[config.mk]
export PLATFORM = asap7
export DESIGN_NAME = axi4_ram_arbiter
export DESIGN_NICKNAME = d
export VERILOG_FILES = /design/src/rtl/axi4_ram_arbiter.sv
export SDC_FILE = /design/constraint.sdc
export NUM_CORES = 1
export LEC_CHECK = 0
export ABC_AREA = 1
export BUFFER_PORTS_ARGS = -buffer_cell BUFx3_ASAP7_75t_R
export CAP_MARGIN = 25
export CORE_ASPECT_RATIO = 0.7
export CORE_MARGIN = 1
export CORE_UTILIZATION = 45
export CORNER = BC
export CTS_CLUSTER_SIZE = 12
export DETAILED_ROUTE_END_ITERATION = 10
export GPL_TIMING_DRIVEN = 0
export HOLD_SLACK_MARGIN = 8.0
export PLACE_DENSITY_LB_ADDON = 0.15
export SLEW_MARGIN = 20
export SYNTH_ARGS = -nofsm -noshare
export SYNTH_HDL_FRONTEND = slang
export SYNTH_SLANG_ARGS = --single-unit
[constraint.sdc]
# times in ps, capacitances in fF
create_clock -name clock -period 180 [get_ports clock]
set_input_delay 18 -clock clock [delete_from_list [all_inputs] [get_ports clock]]
set_output_delay 18 -clock clock [all_outputs]
set_load 1 [all_outputs]
[src/rtl/axi4_ram_arbiter.sv]
// axi4_ram_arbiter
// Arbitrates between an instruction-fetch read port (if_*) and a load/store
// port (ls_*) in front of a single AXI4-lite-style RAM port (ram_*). Only one
// transaction is outstanding at a time.
//
// Ports:
//   clock, reset        - single rising-edge clock, synchronous active-low reset
//   if_ar*/if_r*        - fetch read request and response
//   ls_ar*/ls_r*        - load/store read request and response
//   ls_aw*/ls_w*/ls_b*  - load/store write address, data and completion pulse
//   ram_ar*/ram_rdata   - RAM read address channel and read data
//   ram_aw*/ram_w*/ram_bvalid - RAM write address, write data and response
module axi4_ram_arbiter #(
  parameter int ADDR_W = 32,
  parameter int DATA_W = 64
) (
  input  logic                clock,
  input  logic                reset,
  input  logic                if_arvalid,
  input  logic [ADDR_W-1:0]   if_araddr,
  output logic                if_arready,
  output logic                if_rvalid,
  output logic [DATA_W-1:0]   if_rdata,
  input  logic                ls_arvalid,
  input  logic [ADDR_W-1:0]   ls_araddr,
  output logic                ls_arready,
  output logic                ls_rvalid,
  output logic [DATA_W-1:0]   ls_rdata,
  input  logic                ls_awvalid,
  input  logic [ADDR_W-1:0]   ls_awaddr,
  output logic                ls_awready,
  input  logic                ls_wvalid,
  input  logic [DATA_W-1:0]   ls_wdata,
  input  logic [DATA_W/8-1:0] ls_wstrb,
  output logic                ls_wready,
  output logic                ls_bvalid,
  output logic                ram_arvalid,
  output logic [ADDR_W-1:0]   ram_araddr,
  input  logic                ram_arready,
  input  logic [DATA_W-1:0]   ram_rdata,
  output logic                ram_awvalid,
  output logic [ADDR_W-1:0]   ram_awaddr,
  input  logic                ram_awready,
  output logic                ram_wvalid,
  output logic [DATA_W-1:0]   ram_wdata,
  output logic [DATA_W/8-1:0] ram_wstrb,
  input  logic                ram_wready,
  input  logic                ram_bvalid
);

  typedef enum logic [2:0] {
    IDLE,
    RD,
    RDATA,
    WR,
    WRESP
  } state_t;

  localparam logic OWNER_IF = 1'b0;
  localparam logic OWNER_LS = 1'b1;

  state_t              state_q, state_d;
  logic                prio_ls_q, prio_ls_d;
  logic                owner_q, owner_d;
  logic [ADDR_W-1:0]   addr_q, addr_d;
  logic [DATA_W-1:0]   wdata_q, wdata_d;
  logic [DATA_W/8-1:0] wstrb_q, wstrb_d;
  logic                aw_pend_q, aw_pend_d;
  logic                w_pend_q, w_pend_d;
  logic                if_rvalid_q, if_rvalid_d;
  logic                ls_rvalid_q, ls_rvalid_d;
  logic                ls_bvalid_q, ls_bvalid_d;
  logic [DATA_W-1:0]   if_rdata_q, if_rdata_d;
  logic [DATA_W-1:0]   ls_rdata_q, ls_rdata_d;

  logic ls_wr_req;
  logic ls_req;
  logic grant_if;
  logic grant_ls_wr;
  logic grant_ls_rd;

  // Grant decision in IDLE. A write needs both address and data valid. The
  // readies are gated by reset so nothing looks accepted on a reset edge.
  // prio_ls_q set means LS was not granted last and now wins a tie with IF.
  always_comb begin
    ls_wr_req   = ls_awvalid && ls_wvalid;
    ls_req      = ls_wr_req || ls_arvalid;
    grant_if    = 1'b0;
    grant_ls_wr = 1'b0;
    grant_ls_rd = 1'b0;
    if (reset && (state_q == IDLE)) begin
      if (if_arvalid && (!ls_req || !prio_ls_q)) begin
        grant_if = 1'b1;
      end else if (ls_wr_req) begin
        grant_ls_wr = 1'b1;
      end else if (ls_arvalid) begin
        grant_ls_rd = 1'b1;
      end
    end
  end

  // Next-state and datapath update for the single outstanding transaction.
  always_comb begin
    state_d     = state_q;
    prio_ls_d   = prio_ls_q;
    owner_d     = owner_q;
    addr_d      = addr_q;
    wdata_d     = wdata_q;
    wstrb_d     = wstrb_q;
    aw_pend_d   = aw_pend_q;
    w_pend_d    = w_pend_q;
    if_rvalid_d = 1'b0;
    ls_rvalid_d = 1'b0;
    ls_bvalid_d = 1'b0;
    if_rdata_d  = if_rdata_q;
    ls_rdata_d  = ls_rdata_q;
    case (state_q)
      IDLE: begin
        if (grant_if) begin
          state_d   = RD;
          owner_d   = OWNER_IF;
          addr_d    = if_araddr;
          prio_ls_d = 1'b1;
        end else if (grant_ls_wr) begin
          state_d   = WR;
          owner_d   = OWNER_LS;
          addr_d    = ls_awaddr;
          wdata_d   = ls_wdata;
          wstrb_d   = ls_wstrb;
          aw_pend_d = 1'b1;
          w_pend_d  = 1'b1;
          prio_ls_d = 1'b0;
        end else if (grant_ls_rd) begin
          state_d   = RD;
          owner_d   = OWNER_LS;
          addr_d    = ls_araddr;
          prio_ls_d = 1'b0;
        end
      end
      RD: begin
        if (ram_arready) begin
          state_d = RDATA;
        end
      end
      RDATA: begin
        if (owner_q == OWNER_LS) begin
          ls_rdata_d  = ram_rdata;
          ls_rvalid_d = 1'b1;
        end else begin
          if_rdata_d  = ram_rdata;
          if_rvalid_d = 1'b1;
        end
        state_d = IDLE;
      end
      WR: begin
        // Address and data channels complete independently.
        aw_pend_d = aw_pend_q && !ram_awready;
        w_pend_d  = w_pend_q && !ram_wready;
        if (!aw_pend_d && !w_pend_d) begin
          state_d = WRESP;
        end
      end
      WRESP: begin
        if (ram_bvalid) begin
          ls_bvalid_d = 1'b1;
          state_d     = IDLE;
        end
      end
      default: begin
        state_d = IDLE;
      end
    endcase
  end

  // State register; a reset drops any transaction in flight without a response.
  always_ff @(posedge clock) begin
    if (!reset) begin
      state_q     <= IDLE;
      prio_ls_q   <= 1'b0;
      owner_q     <= OWNER_IF;
      addr_q      <= '0;
      wdata_q     <= '0;
      wstrb_q     <= '0;
      aw_pend_q   <= 1'b0;
      w_pend_q    <= 1'b0;
      if_rvalid_q <= 1'b0;
      ls_rvalid_q <= 1'b0;
      ls_bvalid_q <= 1'b0;
      if_rdata_q  <= '0;
      ls_rdata_q  <= '0;
    end else begin
      state_q     <= state_d;
      prio_ls_q   <= prio_ls_d;
      owner_q     <= owner_d;
      addr_q      <= addr_d;
      wdata_q     <= wdata_d;
      wstrb_q     <= wstrb_d;
      aw_pend_q   <= aw_pend_d;
      w_pend_q    <= w_pend_d;
      if_rvalid_q <= if_rvalid_d;
      ls_rvalid_q <= ls_rvalid_d;
      ls_bvalid_q <= ls_bvalid_d;
      if_rdata_q  <= if_rdata_d;
      ls_rdata_q  <= ls_rdata_d;
    end
  end

  assign if_arready  = grant_if;
  assign ls_arready  = grant_ls_rd;
  assign ls_awready  = grant_ls_wr;
  assign ls_wready   = grant_ls_wr;
  assign if_rvalid   = if_rvalid_q;
  assign ls_rvalid   = ls_rvalid_q;
  assign if_rdata    = if_rdata_q;
  assign ls_rdata    = ls_rdata_q;
  assign ls_bvalid   = ls_bvalid_q;

  assign ram_arvalid = (state_q == RD);
  assign ram_araddr  = addr_q;
  assign ram_awvalid = (state_q == WR) && aw_pend_q;
  assign ram_awaddr  = addr_q;
  assign ram_wvalid  = (state_q == WR) && w_pend_q;
  assign ram_wdata   = wdata_q;
  assign ram_wstrb   = wstrb_q;

endmodule

==> summary.txt, run 1 <==
final number of hold-violating endpoints - 0
DRC viols - 0
Die Y - 17.7 µm
share of cells above drive strength 1 - 72.8%
path type of the worst setup path - flop to output pin
register area share after synthesis - 44.4%
fraction of registers with async set/reset - 0%
number of global-route vias before repair - 15200
logic gate share of total power - 36.2%
syn avg cell area - 0.125 µm²
crit-path cells - BUFx6f, NAND3x2, NOR3x2, NAND2x2, BUFx6f, INVx6, BUFx6f, BUFx6f, BUFx6f
clock share of power - 28.3%
Area contributors post-synth - DFFHQNx1, OA21x2, OA211x2, NAND2x1, INVx1
DRT Wirelength - 6.94 mm
CORE AREA - 345 µm²
DRT iter0 DRCs - 306
area taken by multi-input logic gates - 71.4 µm²
Hold Startpoint - ls_wdata[54]
highest net fanout along the worst path - 4
Post-synth top cells - INVx1, DFFHQNx1, OA21x2
placed cell area - 209 µm²
skew final - 5.79 ps
most frequent cell after synthesis - INVx1
Synth warnings - 1
Max IR drop VDD - 0.00990 V
area grow syn2layout - 83.5%
status - finished with violations
worst skew pair latency - 68 ps
clock buffer depth - 3
IO Pins - 516
Crit path required time - 162 ps
fin nets - 2908
RSZ-0062 raised after global routing - true
R2R Path End - ram_araddr[29]
worst reg2reg startpoint - state_q[1]
critical path launch point type - flop
wire per inst - 2.50 µm
power per cell area - 24600 nW/µm²
Seq pwr share - 35.6%
Slew Limit Headroom - 83.0%
register bit total from synthesis - 242
failing checks - setup timing
CTS Buf Count - 24
Leak - 217 nW
drt via density - 6.74
overall power - 7.17 mW
global-route wire length before repair - 8.17 mm
slowest CP cell - DFFHQNx1
Buffers on Ports - 514
Mapped Cells - 1269
FF/Latch Area - 70.6 µm²
max-cap viol count - 0
cell taking the most area after synthesis - DFFHQNx1
Net Count, Synth - 1511
WHS Endpoint - ram_wdata[54]
share of the synthesized area in the top cell type - 44.4%
Hold Slack - 9.88 ps
period utilization - 138%
Max Fclk - 4030 MHz
die area - 433 µm²
Rows - 57
Vias - 18700
post-synth cell types - 28
reg-to-reg slack, setup - -56 ps
M4 wire len - 973 µm
switching power - 2.06 mW
H-tree depth - 1
Antenna diodes - 0
fillers - 1128
clock-pin slew on the worst setup and hold paths - 13 ps
CTS tree - built
crit path time final - 248 ps
Reg2Reg Depth - 12
Pins Over Slew Limit - 0
CP endpoint kind - output pin
gr usage total - 14.9%
Detail Placement HPWL - 3.63 mm
critical path's most frequent cell - BUFx6f
peak per-stage delay on the critical path - 38 ps
Internal - 5.11 mW
antenna viol nets, final - 0
Initial Util - 46.1%
DR WL M3 - 3.46 mm
min-delay worst type - input pin to flop
mapped cell area - 159 µm²
Switching Fraction - 28.7%
Arrival @ worst endpoint - 230 ps
final setup vio count - 244
largest net degree at the start of global routing - 13
Die X - 24.5 µm
ys flop type - DFFHQNx1
DRT M2 WL - 2.02 mm
clk root buf - BUFx8
drt pass-1 iters - 4
Design Area, Final - 291 µm²
hold path depth - 6
GPL Wtd Cong - 0.577
GR Overflow Total - 0
worst setup margin - -68.0 ps
worst slew pin tran - 54.4 ps
Sink Count - 242
==> layer usage <==
layer  track usage, %  part of all wire [%]  up-vias
M7              0.142                     0        -
M5               6.70                   7.1        2
M3               28.8                    50     1883
M4               6.11                    14      486
M6                  0                 0.029        0
M2               31.5                    29     9577
M1                  -                     -     6789
==> cell usage in the layout, fill, tap and decap left out, types with 2 or more instances in the layout <==
master / n
INVx3: 4
NAND2x2: 68
INVx2: 2
NOR3x2: 2
BUFx16f: 22
AND2x2: 33
BUFx8: 3
BUFx2: 861
AOI21x1: 41
NOR3x1: 2
OA21x2: 170
BUFx12f: 34
AND3x1: 30
OR4x2: 2
BUFx6f: 46
NOR2x2: 4
BUFx4f: 7
NAND2x1: 102
DFFHQNx1: 242
NAND3x2: 2
OAI21x1: 42
OA211x2: 131
INVx1: 248
BUFx3: 547
NOR2x1: 7
NAND3x1: 7
==> worst max-delay path, delay by kind of cell, from the launching register on <==
family                 cells  cell delay, ps
flip-flops                 1              38
buffers and inverters      6              73
AND/OR/NAND/NOR            3              45
==> how the worst max path moves through the flow <==
| stage | start | to | cells after the start |
|---|---|---|---|
| floorplan | state_q[2] | ram_wdata[30] | 8 |
| global placement | state_q[2] | ls_wready | 9 |
| detailed placement | state_q[2] | ls_wready | 9 |
| CTS | state_q[0] | ls_wready | 9 |
| global route | state_q[0] | ls_wready | 9 |
| finish | state_q[0] | ls_wready | 9 |
==> flip-flops by register name (all words and copies together) (netlist names) <==
register and count:
if_rdata 64, ls_rdata 64, ram_wdata 64, ram_araddr 32, ram_wstrb 8, state_q 3, aw_pend_q 1, if_rvalid 1
ls_bvalid 1, ls_rvalid 1, owner_q 1, prio_ls_q 1, w_pend_q 1
==> power by group through the flow <==
stage	registers [mW]	logic, mW	clock network [mW]
2_1_floorplan	2.56	1.11	0
3_3_place_gp	2.58	1.75	0
3_5_place_dp	2.58	1.76	0
4_1_cts	2.53	2.21	2.01
5_1_grt	2.55	2.66	2.08
6_report	2.55	2.59	2.03
==> area by class of cell <==
class / instances / area share (%)
tap: 114 / 1.14
multi-input combinational: 648 / 24.5
timing repair buffer: 1371 / 38.6
clock inverter: 1 / 0.0500
buffer: 124 / 4.97
sequential: 242 / 24.2
inverter: 255 / 3.90
clock buffer: 25 / 2.60
==> stage by stage <==
step	TNS [ps]	instances	util [%]	setup slack (ps)
finish	-10861	2780	84.5	-68.0
global route	-11818	2780	84.5	-76.3
CTS	-7073	2370	74.8	-64.9
detailed placement	-4453	1897	60.5	-48.1
global placement	-4237	1897	60.5	-47.8
floorplan	-1437	1269	-	-15.2
==> cell families after synthesis <==
group                  synth area share (%)
AO/OA/AOI/OAI                          27.0
buffers and inverters                  13.2
AND/OR/NAND/NOR                        15.4
flip-flops                             44.4
==> what timing repair did <==
item	4_1_cts	5_1_grt
setup endpoints to repair	223	244
gates resized for setup	181	61
cloned	22	4
hold endpoints to repair	241	111
hold buffers	396	395
setup buffers	29	14
pin swaps	50	25
No activity file was read; power rests on OpenSTA's default activity.
==> run 2: changes to the inputs <==
- ABC_CLOCK_PERIOD_IN_PS: default -> 204
- clock period: 180 -> 204 ps (I/O delays scaled with it)
==> summary.txt, run 2 (synthesis results as in run 1) <==
placed cell area - 207 µm² (-0.73%)
R2R Path End - ram_araddr[19]
DRC viols - 0 (unchanged)
global-route wire length before repair - 7.83 mm (-4.1%)
max-cap viol count - 0 (unchanged)
drt via density - 6.85 (+1.6%)
DRT Wirelength - 6.91 mm (-0.43%)
Slew Limit Headroom - 83.1% (+0.11 points)
GPL Wtd Cong - 0.581 (+0.66%)
skew final - 6.47 ps (+0.677 ps)
gr usage total - 14.1% (-0.77 points)
die area - 433 µm² (unchanged)
Arrival @ worst endpoint - 226 ps (-4 ps)
Leak - 220 nW (+1.4%)
status - finished with violations
Top delay family on crit path - buffers and inverters
area grow syn2layout - 83.3% (about the same)
switching power - 1.81 mW (-12%)
Max Fclk - 4060 MHz
CP endpoint kind - output pin
M4 wire len - 955 µm (-1.8%)
Most Crowded Layer GR - M2
Vias - 19000 (+1.5%)
crit-path cells - BUFx6f, NAND3x2, NOR3x2, NAND2x2, INVx6, BUFx12f, BUFx6f, BUFx6f
DRT iter0 DRCs - 258 (-16%)
hold path depth - 5 (-1)
RSZ-0062 raised after global routing - true
H-tree depth - 1 (unchanged)
worst setup margin - -42.1 ps (+25.9 ps)
drt pass-1 iters - 4 (unchanged)
clock buffer depth - 3 (unchanged)
share of cells above drive strength 1 - 72.2% (-0.57 points)
Max IR drop VDD - 0.00958 V (-3.2%)
WHS Endpoint - ls_rdata[44]
global routing usage on M3 - 27.0% (-1.8 points)
final number of hold-violating endpoints - 0 (unchanged)
clock-pin slew on the worst setup and hold paths - 10 ps (-3 ps)
M2 GRT Util - 30.7% (-0.80 points)
crit path time final - 246 ps
GR Overflow Total - 0 (unchanged)
CTS tree - built
power per cell area - 21700 nW/µm² (-12%)
overall power - 6.31 mW (-12%)
failing checks - setup timing
final setup vio count - 242 (-0.82%)
worst skew pair latency - 68 ps (about the same)
path type of the worst setup path - flop to output pin
Rows - 57 (unchanged)
M4 Use GR - 5.30% (-0.81 points)
Antenna diodes - 0 (unchanged)
Pins Over Slew Limit - 0 (unchanged)
period utilization - 121%
Hold Startpoint - ram_rdata[44]
wire per inst - 2.49 µm (-0.29%)
highest net fanout along the worst path - 6 (+2)
antenna viol nets, final - 0 (unchanged)
Die X - 24.5 µm (unchanged)
fin nets - 2904 (-0.14%)
clk root buf - BUFx8
Initial Util - 46.1% (unchanged)
worst slew pin tran - 54.1 ps (-0.342 ps)
CTS Buf Count - 24 (unchanged)
Sink Count - 242 (unchanged)
number of global-route vias before repair - 14900 (-2.2%)
Switching Fraction - 28.8% (about the same)
Seq pwr share - 35.6% (about the same)
CORE AREA - 345 µm² (unchanged)
most frequent cells in the layout - BUFx2, BUFx3, INVx1
IO Pins - 516 (unchanged)
slowest CP cell - DFFHQNx1
Reg2Reg Depth - 12 (unchanged)
critical path launch point type - flop
min-delay worst type - input pin to flop
logic gate share of total power - 36.1% (about the same)
reg-to-reg slack, setup - -35 ps (+21 ps)
Buffers on Ports - 514 (unchanged)
most common cell after layout, fill and taps aside - BUFx2
Buf/Inv on CP - 5 (-1)
worst reg2reg startpoint - state_q[1]
Die Y - 17.7 µm (unchanged)
critical path's most frequent cell - BUFx6f
Final Core Density - 84.4% (about the same)
DR WL M3 - 3.42 mm (-0.98%)
largest net degree at the start of global routing - 20 (+7)
peak per-stage delay on the critical path - 37 ps (about the same)
DRT M2 WL - 2.04 mm (+1.0%)
Design Area, Final - 291 µm² (about the same)
Internal - 4.49 mW (-12%)
Detail Placement HPWL - 3.62 mm (-0.25%)
clock share of power - 28.3% (about the same)
Crit path required time - 184 ps (+22 ps)
-- run 2: cell count changes in the layout (fill, tap and decap cells not counted) --
cell / delta
BUFx12f: -1
BUFx2: -16
BUFx3: -2
BUFx4: +1
BUFx4f: -1
BUFx6f: +15
INVx1: +1
INVx2: +1
INVx3: -3
INVx5: +1
NAND2x1: +14
NAND2x2: -14
NOR2x1: -1
NOR2x2: +1
-- run 2: power groups by stage --
| stage | logic [mW] | clock network, mW | registers (mW) |
|---|---|---|---|
| finish | 2.28 | 1.78 | 2.25 |
| global route | 2.33 | 1.83 | 2.25 |
| CTS | 1.83 | 1.77 | 2.23 |
| detailed placement | 1.53 | 0 | 2.27 |
| global placement | 1.52 | 0 | 2.27 |
| floorplan | 0.953 | 0 | 2.26 |
-- run 2: per-stage QoR --
step / hold slack (ps) / TNS (ps) / worst slack [ps] / cells
after CTS: -24.7 / -727 / -48.8 / 2343
final: 11.6 / -5496 / -42.1 / 2776
after global placement: 33.4 / -1959 / -32.0 / 1897
after detailed placement: 33.4 / -2343 / -34.8 / 1897
after floorplan: 20.9 / 0 / 5.01 / 1269
after global routing: 8.13 / -6529 / -49.6 / 2776
-- run 2: what timing repair did --
action                     4_1_cts  5_1_grt
hold endpoints to repair       241      112
cloned                           5       24
resized for setup               90      205
pin swaps                       14      121
hold buffers                   393      376
setup buffers                   24       37
setup endpoints to repair      206      180
-- run 2: per-layer routing --
metal / part of all wire (%) / vias up
M1: - / 6782
M2: 30 / 9760
M3: 49 / 1969
M4: 14 / 497
M5: 7.0 / 6
M6: 0.014 / 4
M7: 0.087 / -
-- run 2: worst max-delay path by stage --
stage,start,endpoint,slack (ps),cells after the start
finish,state_q[1],ls_wready,-42,8
floorplan,state_q[0],ls_wready,5,8
global placement,state_q[0],ls_wready,-32,9
detailed placement,state_q[0],ls_wready,-35,9
CTS,state_q[0],ls_wready,-49,9
global route,state_q[1],ls_wready,-50,8
-- run 2: final cells by class --
type                    instances  area [µm²]
inverters                     255        11.4
clock inverters                 1       0.146
fillers                      1085        53.7
repair buffers               1371         114
plain buffers                 120        13.8
clock buffers                  25        7.58
well taps                     114        3.32
flip-flops and latches        242        70.6
multi-input cells             648        70.6
-- run 2: tightest hold or removal path: stages --
cell and delay, ps:
BUFx2 10, BUFx2 13, BUFx3 11, BUFx2 13, OA211x2 21
==> run 3: changes to the inputs <==
- ABC_AREA: 1 -> default
- CORE_MARGIN: 1 -> default
==> summary.txt, run 3 <==
status - finished with violations
failing checks - setup timing
cell taking the most area after synthesis - DFFHQNx1
FF/Latch Area - 70.6 µm² (about the same)
fin nets - 2706 (-6.8%)
Rows - 56 (-1.8%)
Inst Count DP - 1813 (-4.4%)
Initial Util - 45.8% (-0.21 points)
DR WL M3 - 3.20 mm (-6.3%)
Die X - 24.0 µm (-2.0%)
Vias - 17400 (-8.6%)
RSZ-0062 raised after global routing - true
CORE AREA - 331 µm² (-3.9%)
Slew Limit Headroom - 78.5% (-4.6 points)
Pins Over Slew Limit - 0 (unchanged)
crit-path cells - BUFx6f, NAND2x2, OR2x2, OR3x2, INVx3, BUFx12f, BUFx6f, BUFx6f
Detail Placement HPWL - 3.49 mm (-3.4%)
Post-synth top cells - INVx1, DFFHQNx1, OA211x2
slowest CP cell - DFFHQNx1
CP endpoint kind - output pin
switching power - 2.25 mW (+24%)
Die Y - 17.4 µm (-1.9%)
Sink Count - 242 (unchanged)
DRT Wirelength - 6.36 mm (-8.0%)
peak per-stage delay on the critical path - 39 ps (about the same)
critical path launch point type - flop
Switching Fraction - 29.5% (+0.70 points)
worst skew pair latency - 71 ps (+3 ps)
area taken by multi-input logic gates - 64.7 µm² (-8.4%)
drt pass-1 iters - 4 (unchanged)
register area share after synthesis - 46.4% (+2.0 points)
H-tree depth - 1 (unchanged)
DRC viols - 0 (unchanged)
fraction of registers with async set/reset - 0% (unchanged)
overall power - 7.63 mW (+21%)
syn avg cell area - 0.128 µm² (+2.3%)
die area - 416 µm² (-3.9%)
Max IR drop VDD - 0.0206 V (+120%)
global-route wire length before repair - 7.81 mm (-0.26%)
max-cap viol count - 0 (unchanged)
wire per inst - 2.47 µm (-0.87%)
power per cell area - 27600 nW/µm² (+27%)
clock buffer depth - 3 (unchanged)
Top delay family on crit path - buffers and inverters
post-synth cell types - 29 (+3.6%)
CTS tree - built
clock-pin slew on the worst setup and hold paths - 11 ps (+2 ps)
worst setup margin - -42.3 ps (-0.188 ps)
worst slew pin tran - 68.9 ps (+14.9 ps)
GPL Wtd Cong - 0.583 (+0.36%)
Max Fclk - 4060 MHz (about the same)
Finished Layout Cells - 2576 (-7.2%)
most common cell after layout, fill and taps aside - BUFx2
skew final - 7.41 ps (+0.947 ps)
most frequent cell after synthesis - INVx1
Synth warnings - 1 (unchanged)
Net Count, Synth - 1429 (-5.4%)
ys flop type - DFFHQNx1
share of cells above drive strength 1 - 74.0% (+1.8 points)
Buffers on Ports - 514 (unchanged)
Area contributors post-synth - DFFHQNx1, OA211x2, NAND2x1, INVx1, BUFx2
highest net fanout along the worst path - 4 (-2)
share of the synthesized area in the top cell type - 46.4% (+2.0 points)
number of global-route vias before repair - 14800 (-0.30%)
Leak - 213 nW (-3.5%)
CTS Buf Count - 24 (unchanged)
area grow syn2layout - 81.9%
Seq pwr share - 35.3% (-0.3 points)
gr usage total - 14.6% (+0.54 points)
Arrival @ worst endpoint - 226 ps (about the same)
crit path time final - 246 ps (+0.188 ps)
M4 wire len - 842 µm (-12%)
antenna viol nets, final - 0 (unchanged)
clock share of power - 23.2% (-5.1 points)
final number of hold-violating endpoints - 0 (unchanged)
Antenna diodes - 0 (unchanged)
final setup vio count - 232 (-4.1%)
IO Pins - 516 (unchanged)
Crit path required time - 184 ps (about the same)
critical path's most frequent cell - BUFx6f
drt via density - 6.75 (-1.5%)
most frequent cells in the layout - BUFx2, BUFx3, INVx1
GR Overflow Total - 0 (unchanged)
largest net degree at the start of global routing - 13 (-35%)
DRT iter0 DRCs - 355 (+38%)
Internal - 5.38 mW (+20%)
path type of the worst setup path - flop to output pin
DRT M2 WL - 1.90 mm (-7.2%)
min-delay worst type - input pin to flop
fillers - 1067 (-1.7%)
clk root buf - BUFx8
register bit total from synthesis - 242 (unchanged)
mapped cell area - 152 µm² (-4.3%)
period utilization - 121% (about the same)
logic gate share of total power - 41.6% (+5.5 points)
Mapped Cells - 1187 (-6.5%)
Buf/Inv on CP - 5 (unchanged)
## run 3: cell count changes after synthesis, moves of 5 or more
cell     before  now
AND4x1        1    6
AO21x1        1   30
AO222x2       0   29
AOI21x1      41    3
BUFx12f       0    7
BUFx2       104   99
NAND2x1     166  140
NAND3x1       8    0
OA211x2     131  204
OA21x2      170    1
OAI21x1      42    4
OR2x2         0   76
OR3x1         0    5
## run 3: worst paths after layout
path,from,endpoint,slack (ps),cells past startpoint
worst max-delay path,state_q[1],ls_wready,-42,8
worst min-delay path,ls_wdata[10],ram_wdata[10],9,5
worst max register to register,state_q[1],if_rdata[16],-36,11
worst min register to register,owner_q,owner_q,48,1
## run 3: power groups by stage
stage               clock [mW]  sequential, mW  combinational (mW)
floorplan                    0            2.66                1.32
global placement             0            2.68                2.18
detailed placement           0            2.68                2.19
CTS                       1.75            2.64                2.73
global route              1.82            2.70                3.26
finish                    1.77            2.69                3.17
## run 3: layout make-up
class                   count  share of cell area (%)
clock inverters             2                   0.190
flip-flops and latches    242                    25.5
plain buffers             120                    5.31
repair buffers           1253                    37.8
well taps                 112                    1.18
multi-input cells         577                    23.4
inverters                 246                    3.91
clock buffers              24                    2.63
## run 3: layer usage
metal  vias up  share of wire, %  track usage, %
M2        8819                30            29.3
M1        6377                 -               -
M7           -                 0               0
M3        1739                50            29.1
M6           0                 0               0
M5           0               6.6            6.37
M4         451                13            7.17
## run 3: metrics by stage
stage	hold WS, ps	area (µm²)	worst slack (ps)	TNS (ps)	utilization [%]
floorplan	26.8	152	3.22	0	-
global placement	39.5	200	-23.0	-2655	60.4
detailed placement	39.9	200	-22.4	-2705	60.4
CTS	-23.6	248	-39.1	-2078	74.7
global route	8.15	276	-47.3	-5696	83.4
finish	9.23	276	-42.3	-4724	83.4
## run 3: cell families (layout without fill, tap and decap cells)
logic type / after synthesis / in the layout / share of synthesized area [%]
buffers and inverters: 368 / 1645 / 14.0
and+or+nand+nor: 297 / 297 / 17.3
AOI/OAI and AO/OA: 280 / 280 / 22.2
DFF: 242 / 242 / 46.4
## run 3: tightest hold or removal path, delay by kind of cell
family / cells / cell delay [ps]
AO/OA/AOI/OAI: 1 / 16
buffers and inverters: 3 / 32
AND/OR/NAND/NOR: 1 / 13
## run 3: repair_timing
action                                  CTS  global route
pin swaps                                78            16
gates resized for setup                 197           102
setup buffers                            29            14
endpoints found under the setup margin  193           231
hold endpoints to repair                242           104
hold buffers                            378           289
cloned                                   18            13
